**src/rtl/alu_pkg.sv**
```systemverilog
// Shared opcode map, FSM encoding and opcode legality check for the sequential ALU.
package alu_pkg;

    localparam logic [3:0] OP_ADD = 4'd0;
    localparam logic [3:0] OP_EQ  = 4'd1;
    localparam logic [3:0] OP_GT  = 4'd2;
    localparam logic [3:0] OP_LT  = 4'd3;
    localparam logic [3:0] OP_SUB = 4'd4;
    localparam logic [3:0] OP_AND = 4'd5;
    localparam logic [3:0] OP_OR  = 4'd6;
    localparam logic [3:0] OP_XOR = 4'd7;
    localparam logic [3:0] OP_MOV = 4'd8;
    localparam logic [3:0] OP_MUL = 4'd9;

    typedef enum logic {
        ST_IDLE = 1'b0,
        ST_MUL  = 1'b1
    } state_e;

    function automatic logic is_legal(input logic [3:0] op);
        return (op <= OP_MUL);
    endfunction

endpackage

```
**src/rtl/alu_mul_iter.sv**
```systemverilog
// Shift-add multiplier: one partial product per cycle, WIDTH cycles after start.
// done_o is high in the last iteration cycle; prod_o is the value the accumulator takes on that edge.
module alu_mul_iter #(
    parameter int WIDTH = 4
) (
    input  logic             clk,
    input  logic             rst_n,
    input  logic             start_i,
    input  logic [WIDTH-1:0] a_i,
    input  logic [WIDTH-1:0] b_i,
    output logic             done_o,
    output logic [WIDTH-1:0] prod_o
);

    localparam int CW = $clog2(WIDTH + 1);

    logic [CW-1:0]    cnt_q, cnt_d;
    logic [WIDTH-1:0] acc_q, acc_d;
    logic [WIDTH-1:0] a_q, a_d;
    logic [WIDTH-1:0] b_q, b_d;
    logic [WIDTH-1:0] sum;

    always_comb begin
        cnt_d  = cnt_q;
        acc_d  = acc_q;
        a_d    = a_q;
        b_d    = b_q;
        sum    = acc_q + (b_q[0] ? a_q : '0);
        done_o = (cnt_q == CW'(1));
        prod_o = sum;
        if (start_i) begin
            cnt_d = CW'(WIDTH);
            acc_d = '0;
            a_d   = a_i;
            b_d   = b_i;
        end else if (cnt_q != '0) begin
            // Bits shifted out of a_q only affect product bits above WIDTH.
            acc_d = sum;
            a_d   = a_q << 1;
            b_d   = b_q >> 1;
            cnt_d = cnt_q - CW'(1);
        end
    end

    always_ff @(posedge clk or negedge rst_n) begin
        if (!rst_n) begin
            cnt_q <= '0;
            acc_q <= '0;
            a_q   <= '0;
            b_q   <= '0;
        end else begin
            cnt_q <= cnt_d;
            acc_q <= acc_d;
            a_q   <= a_d;
            b_q   <= b_d;
        end
    end

endmodule

```
**src/rtl/alu_seq.sv**
```systemverilog
// Registered ALU with valid/ready handshake on both sides; MUL iterates in alu_mul_iter,
// every other op completes in the accept cycle.
module alu_seq
    import alu_pkg::*;
#(
    parameter int WIDTH = 4,
    parameter int CODE  = 4
) (
    input  logic             clk,
    input  logic             rst_n,
    input  logic             in_valid,
    output logic             in_ready,
    input  logic [WIDTH-1:0] a,
    input  logic [WIDTH-1:0] b,
    input  logic [CODE-1:0]  opcode,
    output logic             out_valid,
    input  logic             out_ready,
    output logic [WIDTH-1:0] y,
    output logic             z,
    output logic             carry,
    output logic             err
);

    state_e           state_q, state_d;
    logic             ov_q, ov_d;
    logic [WIDTH-1:0] y_q, y_d;
    logic             z_q, z_d;
    logic             c_q, c_d;
    logic             e_q, e_d;

    logic             accept;
    logic             mul_start;
    logic             mul_done;
    logic [WIDTH-1:0] mul_prod;

    logic [WIDTH:0]   add_s;
    logic [WIDTH-1:0] r_y;
    logic             r_z, r_c, r_e;

    assign in_ready  = (state_q == ST_IDLE) && (!ov_q || out_ready);
    assign accept    = in_valid && in_ready;
    assign mul_start = accept && (opcode == OP_MUL);

    alu_mul_iter #(.WIDTH(WIDTH)) u_mul (
        .clk    (clk),
        .rst_n  (rst_n),
        .start_i(mul_start),
        .a_i    (a),
        .b_i    (b),
        .done_o (mul_done),
        .prod_o (mul_prod)
    );

    // Single-cycle result mux; MUL is produced by the iterator instead.
    always_comb begin
        add_s = {1'b0, a} + {1'b0, b};
        r_y   = '0;
        r_c   = 1'b0;
        r_e   = !is_legal(opcode);
        case (opcode)
            OP_ADD: begin r_y = add_s[WIDTH-1:0]; r_c = add_s[WIDTH]; end
            OP_SUB: begin r_y = a - b;            r_c = (a < b);      end
            OP_AND: r_y = a & b;
            OP_OR:  r_y = a | b;
            OP_XOR: r_y = a ^ b;
            OP_MOV: r_y = b;
            default: r_y = '0;
        endcase
        case (opcode)
            OP_EQ:   r_z = (a == b);
            OP_GT:   r_z = (a > b);
            OP_LT:   r_z = (a < b);
            default: r_z = r_e ? 1'b0 : (r_y == '0);
        endcase
    end

    always_comb begin
        state_d = state_q;
        ov_d    = ov_q;
        y_d     = y_q;
        z_d     = z_q;
        c_d     = c_q;
        e_d     = e_q;
        if (ov_q && out_ready) ov_d = 1'b0;
        case (state_q)
            ST_IDLE: begin
                if (mul_start) begin
                    state_d = ST_MUL;
                end else if (accept) begin
                    ov_d = 1'b1;
                    y_d  = r_y;
                    z_d  = r_z;
                    c_d  = r_c;
                    e_d  = r_e;
                end
            end
            ST_MUL: begin
                if (mul_done) begin
                    state_d = ST_IDLE;
                    ov_d    = 1'b1;
                    y_d     = mul_prod;
                    z_d     = (mul_prod == '0);
                    c_d     = 1'b0;
                    e_d     = 1'b0;
                end
            end
            default: state_d = ST_IDLE;
        endcase
    end

    always_ff @(posedge clk or negedge rst_n) begin
        if (!rst_n) begin
            state_q <= ST_IDLE;
            ov_q    <= 1'b0;
            y_q     <= '0;
            z_q     <= 1'b0;
            c_q     <= 1'b0;
            e_q     <= 1'b0;
        end else begin
            state_q <= state_d;
            ov_q    <= ov_d;
            y_q     <= y_d;
            z_q     <= z_d;
            c_q     <= c_d;
            e_q     <= e_d;
        end
    end

    assign out_valid = ov_q;
    assign y         = y_q;
    assign z         = z_q;
    assign carry     = c_q;
    assign err       = e_q;

endmodule

```
**config.mk**
```make
export PLATFORM = asap7
export DESIGN_NAME = alu_seq
export DESIGN_NICKNAME = d
export VERILOG_FILES = /design/src/rtl/alu_pkg.sv /design/src/rtl/alu_mul_iter.sv /design/src/rtl/alu_seq.sv
export SDC_FILE = /design/constraint.sdc
export NUM_CORES = 1
export LEC_CHECK = 0
export BUFFER_PORTS_ARGS = -buffer_cell BUFx2_ASAP7_75t_R
export CORE_MARGIN = 1
export CORE_UTILIZATION = 55
export CORNER = TC
export CTS_CLUSTER_SIZE = 30
export DETAILED_ROUTE_END_ITERATION = 7
export PLACE_DENSITY = 0.74
export SKIP_CTS_REPAIR_TIMING = 1
export SLEW_MARGIN = 10
export SYNTH_ARGS = -nofsm -noshare
export SYNTH_HDL_FRONTEND = slang
export SYNTH_SLANG_ARGS = --single-unit
```
**constraint.sdc**
```tcl
# times in ps, capacitances in fF
create_clock -name clk -period 640 [get_ports clk]
set_input_delay 64 -clock clk [delete_from_list [all_inputs] [get_ports clk]]
set_output_delay 64 -clock clk [all_outputs]
set_load 0.5 [all_outputs]
```
Word-level counts from Yosys, hierarchy flattened --
Cells that the tools add are included.
Storage, ports and cells: flip-flop bits (word level) 24, input port bits 16, output and inout port bits 9, logic and storage cells 84
Cells by class: add/subtract/negate cells 4, magnitude comparators 3, eq/ne operators 14, multiplexer cells 36, bitwise logic cells 4, reduce and logical (&&, ||, !) cells 13
Operator list (number):
- two-way mux 4 bit | 10
- one-hot mux 4 bit (6 select lines) | 1
- == test 4 x 3 -> 1 bit, second input constant | 4
- two-way mux 1 bit | 15
- logical NOT 4 bit | 3
- one-hot mux 1 bit (2 select lines) | 6
- == test 4 x 2 -> 1 bit, second input constant | 2
- == test 4 bit, second input constant | 2
- one-hot mux 4 bit (2 select lines) | 1
- two-way mux 3 bit | 2
- adder 4 x 4 -> 5 bit | 1
- adder 4 bit | 1
- bitwise AND 4 bit | 1
- == test 4 x 1 -> 1 bit, second input constant | 1
- == test 4 bit | 1
- > comparator 4 bit | 1
- <= comparator 4 bit, second input constant | 1
- logical AND 1 bit | 4
- < comparator 4 bit | 1
- != test 2 bit, second input constant | 2
- OR 4 bit | 1
- subtractor 4 bit | 1
- bitwise XOR 4 bit | 1
- == test 3 x 1 -> 1 bit, second input constant | 1
- other kinds (9) | 10

Logic depth before layout (Yosys ltp) --
word-level depth 8, gate-level depth with buffers 10, gate-level depth less buffers 10

Hierarchy --
From an unflattened synthesis, not the netlist that was laid out.
Unflattened totals: cell total of the unflattened synthesis 224, area total of the unflattened synthesis 29.247 um^2
By module, submodules not included:
- alu_seq | times used 1, cells an instance 142, area an instance 16.767 um^2, seq. area each 3.412 um^2
- alu_mul_iter | times used 1, cells an instance 82, area an instance 12.480 um^2, seq. area each 5.686 um^2

Worst setup path before layout --
Ideal clock, no wire load.
kind register to register, start point reg u_mul.b_q[0], end point reg z_q, in the netlist z, setup time 19.0 ps, arrival time 356.2 ps, required time 621.0 ps, setup slack 264.8 ps, cell stages (with the launch flop) 11, path buffers 0, period minus slack after synthesis 375.2 ps, path through DFFASRHQNx1 OR3x1 FAx1 INVx1 FAx1 XNOR2x2 XNOR2x2 OR5x1 NOR2x1 AO221x2 AO31x2
Between the ends: longest elaborated chain between the ends 5
RTL lines:
- start: declaration | RTL line alu_mul_iter.sv:20 | logic [WIDTH-1:0] b_q, b_d;
- start signal: assignment | RTL line alu_mul_iter.sv:50 | b_q <= '0;
- start signal: assignment | RTL line alu_mul_iter.sv:55 | b_q <= b_d;
- two-way mux 4 bit | RTL line alu_mul_iter.sv:28 | sum = acc_q + (b_q[0] ? a_q : '0);
- adder 4 bit | RTL line alu_mul_iter.sv:28
- logical NOT 4 bit | RTL line alu_seq.sv:102 | z_d = (mul_prod == '0);
- two-way mux 1 bit | RTL line alu_seq.sv:98 | if (mul_done) begin
- one-hot mux 1 bit (2 select lines) | RTL line alu_seq.sv:85 | case (state_q)
- end signal: assignment | RTL line alu_seq.sv:123 | z_q <= z_d;
- end: declaration | RTL line alu_seq.sv:27 | logic z_q, z_d;
Every way passes these cells. The select of a mux whose other input is x is not followed. A chain may end at the register's enable or synchronous reset.

Worst setup path in the final report --
Ends and elaborated chain as after synthesis.

==> results.md <==
* Final layout net count at slightly below 300
* Setup-violating endpoint count in the final report at 0
* Area of the mapped netlist at ~30 µm²
* Count of mapped cells out of synthesis at 230
* Pwr/cell area at ~7000 mW/mm²
* H-tree levels at 1
* Floorplan row count at 27
* Commonest non-fill, non-tap cell in the layout: INVx1
* DP Worst Slack at roughly 260 ps
* Primary flip-flop cell chosen by synthesis mapping: DFFASRHQNx1
* Total die area at ~90 µm²
* Total routed wirelength at ~550 µm
* Root Buffer Master: BUFx2
* CTS tree: done
* Share of final-layout standard cells stronger than drive strength 1 at about a third
* Last element of the critical path: z
* Commonest cells after routing, fill and taps aside: 30 x INVx1, 27 x BUFx2, 24 x DFFASRHQNx1, 24 x TIEHIx1
* Total of warnings raised by yosys at 1
* Worst-path cell with the longest stage delay: DFFASRHQNx1
* Post-synthesis async set-or-reset flop share at 100%
* Number of distinct library cell variants in the gate-level netlist after synthesis at 39
* Worst flop-to-flop path startpoint: u_mul.b_q[0]
* Max Freq at between 2000 and 3000 MHz
* Number of global-route vias before repair at 1,988
* Ratio of routed vias to standard cells at ~7
* Hold Slack at 17.8 ps
* Transition time of the tightest slew-check pin at around 130 ps
* GRT Util Overall at 8.04%
* Sequential-to-total area share from yosys stat at 30.4%
* Final worst-path cycle share at just over 60%
* Die height at about 9.4 µm
* Final setup slack of the worst path at 246 ps
* Number of max-slew violations in the final report at 0
* Crit. End Element: register
* Clock insertion delay at the later pin of the skew report at 51 ps
* Cell-by-cell listing of the critical path: OR3x1 > FAx1 > INVx1 > FAx1 > XNOR2x2 > XNOR2x2 > OR5x1 > NOR2x1 > AO221x2 > AO31x2
* Port-buffer cells at 24
* Depth of the most critical reg-to-reg path at 10
* Post-detailed-placement half-perimeter wirelength at around 420 µm
* Register-to-register setup slack at roughly 250 ps
* Maximum number of pins on one net before global-route repair at 25
* Arrival time at the worst endpoint at approximately 430 ps
* Worst path buffer plus inverter count at 1
* Number of DRC violations after detailed routing at 0
* Number of diodes at 0
* Layout-stage area growth over the synthesis result at 12.1%
* Synthesis-stage register bit count at 24
* Critical path depth in cells at 10
* Unrepaired setup endpoints after global routing: no
* CP top delay family: simple AND/OR/NAND/NOR gates
* Crit path kind: reg -> reg
* Data required time at the worst endpoint at between 600 and 700 ps
* Global-route wire length before repair at about 920 µm
* Clock Tree Buf Depth at 2
* Min-Delay Path Class: in -> reg
* I/O Pins at 25
* Leakage component of the power at between 20 and 25 nW
* Antenna Violating Nets Remaining at 0
* Clock sinks at 24
* Status: completed
* Mean cell area of the mapped netlist at roughly 0.13 µm²
* Die outline width at approximately 9.4 µm
* Peak VDD IR at 1510 µV
* Crit Reg-Reg Endpoint: z
* Clock-pin slew reported for the worst setup and hold paths after clock tree synthesis at 43 ps
* Min Clock Period, post-route at between 300 and 400 ps
* Critical Path Start: u_mul.b_q[0]
* Maximum fanout along the worst path at 6
* Vias after detailed routing at around 2,200
* Floorplan core area at about 54 µm²
* Max transition margin at 57.9%
* First DRT Iteration DRCs at slightly above 80
* First drt pass iteration count at 3
* Final number of hold-violating endpoints at 0
* Final core area utilization at between 60% and 70%
* Max-cap violations at 0
* GP Congestion at around 0.52
* Final-layout setup total negative slack at 0 ps
* Initial core utilization at between 50% and 60%
* CTS buffer count at 3
* Sort of element at the start of the critical path: register
* Setup clock skew after layout at approximately 5.5 ps
* Aggregate global routing overflow at 0
* Crit path largest cell delay at 86 ps
* Routed wire per std cell at 1.70 µm
final cells by class:
cell class | instances | area [µm²]
Clock buffer | 3 | 0.219
Sequential cell | 24 | 9.10
Inverter | 30 | 1.31
Tap cell | 54 | 1.57
Tie cell | 24 | 1.05
Timing Repair Buffer | 24 | 1.75
Multi-Input combinational cell | 163 | 18.5
Clock inverter | 1 | 0.0729
Fill cell | 306 | 20.0
cell families (layout without fill, tap and decap cells):
group / Yosys count / count (layout) / share of synthesized area [%]
and+or+nand+nor: 80 / 80 / 25.8
buffers and inverters: 42 / 58 / 7.70
xor gates and xnor gates: 8 / 8 / 4.29
AOI/OAI and AO/OA: 69 / 69 / 27.8
DFF: 24 / 24 / 30.4
other: 1 / 24 / 0.146
adders and majority gates: 6 / 6 / 3.85
registers in the layout, indices dropped and copies added (netlist names):
signal	count
carry	1
u_mul.b_q	4
err	1
y	4
u_mul.a_q	4
z	1
out_valid	1
u_mul.acc_q	4
u_mul.cnt_q	3
state_q	1
report_power, final:
part	leakage (nW)	internal, W	switching (W)
sequential	3.92	0.0000650	0.0000164
clock	0.281	0.00000555	0.0000140
combinational	17.4	0.0000707	0.0000620
total	21.6	0.000141	0.0000924
cells in the mapped netlist, types with 2 or more instances:
library cell	number	share of area, %
INVx1	30	4.4
AOI211x1	2	1.2
DFFASRHQNx1	24	30
OR2x2	6	1.8
OR5x1	3	1.2
AOI221x1	2	1.4
AOI21x1	2	0.78
AND3x1	9	2.6
BUFx2	8	1.9
FAx1	5	3.4
AO21x1	19	5.6
XNOR2x2	3	1.6
NOR2x1	13	3.8
OR4x1	7	2.4
OA21x2	6	2.0
OR3x1	4	1.2
XOR2x2	5	2.7
OAI22x1	2	0.97
AND2x2	14	4.1
NOR3x1	2	1.1
OAI21x1	8	3.1
AO31x2	2	1.6
BUFx3	3	0.88
OA211x2	19	7.4
NAND2x1	12	3.5
AND4x1	7	2.4
worst min-delay path by stage:
stage	from	to	slack [ps]	cells after the start
2_1_floorplan	rst_n	carry	43	0
3_3_place_gp	y[3]	y[3]	57	1
3_5_place_dp	y[3]	y[3]	58	1
4_1_cts	out_ready	out_valid	17	2
5_1_grt	out_ready	out_valid	16	2
6_report	out_ready	out_valid	18	2
metal layers:
metal  wire length, µm  vias up  global-route usage, %
M1                   -      858                      -
M2                 220     1196                   19.2
M3                 267      125                   15.9
M4                  46       18                   1.97
M5                  14        0                   2.06
M6                   0        0                      0
M7                   0        -                      0
through the flow:
step | total power [W] | instances | cell area (µm²)
after floorplan | 0.000198 | 253 | 30.9
after global placement | 0.000215 | 319 | 33.3
after detailed placement | 0.000216 | 319 | 33.3
after CTS | 0.000235 | 323 | 33.5
after global routing | 0.000243 | 323 | 33.5
final | 0.000234 | 323 | 33.5
Note: power is estimated with default switching activity, not from simulation.
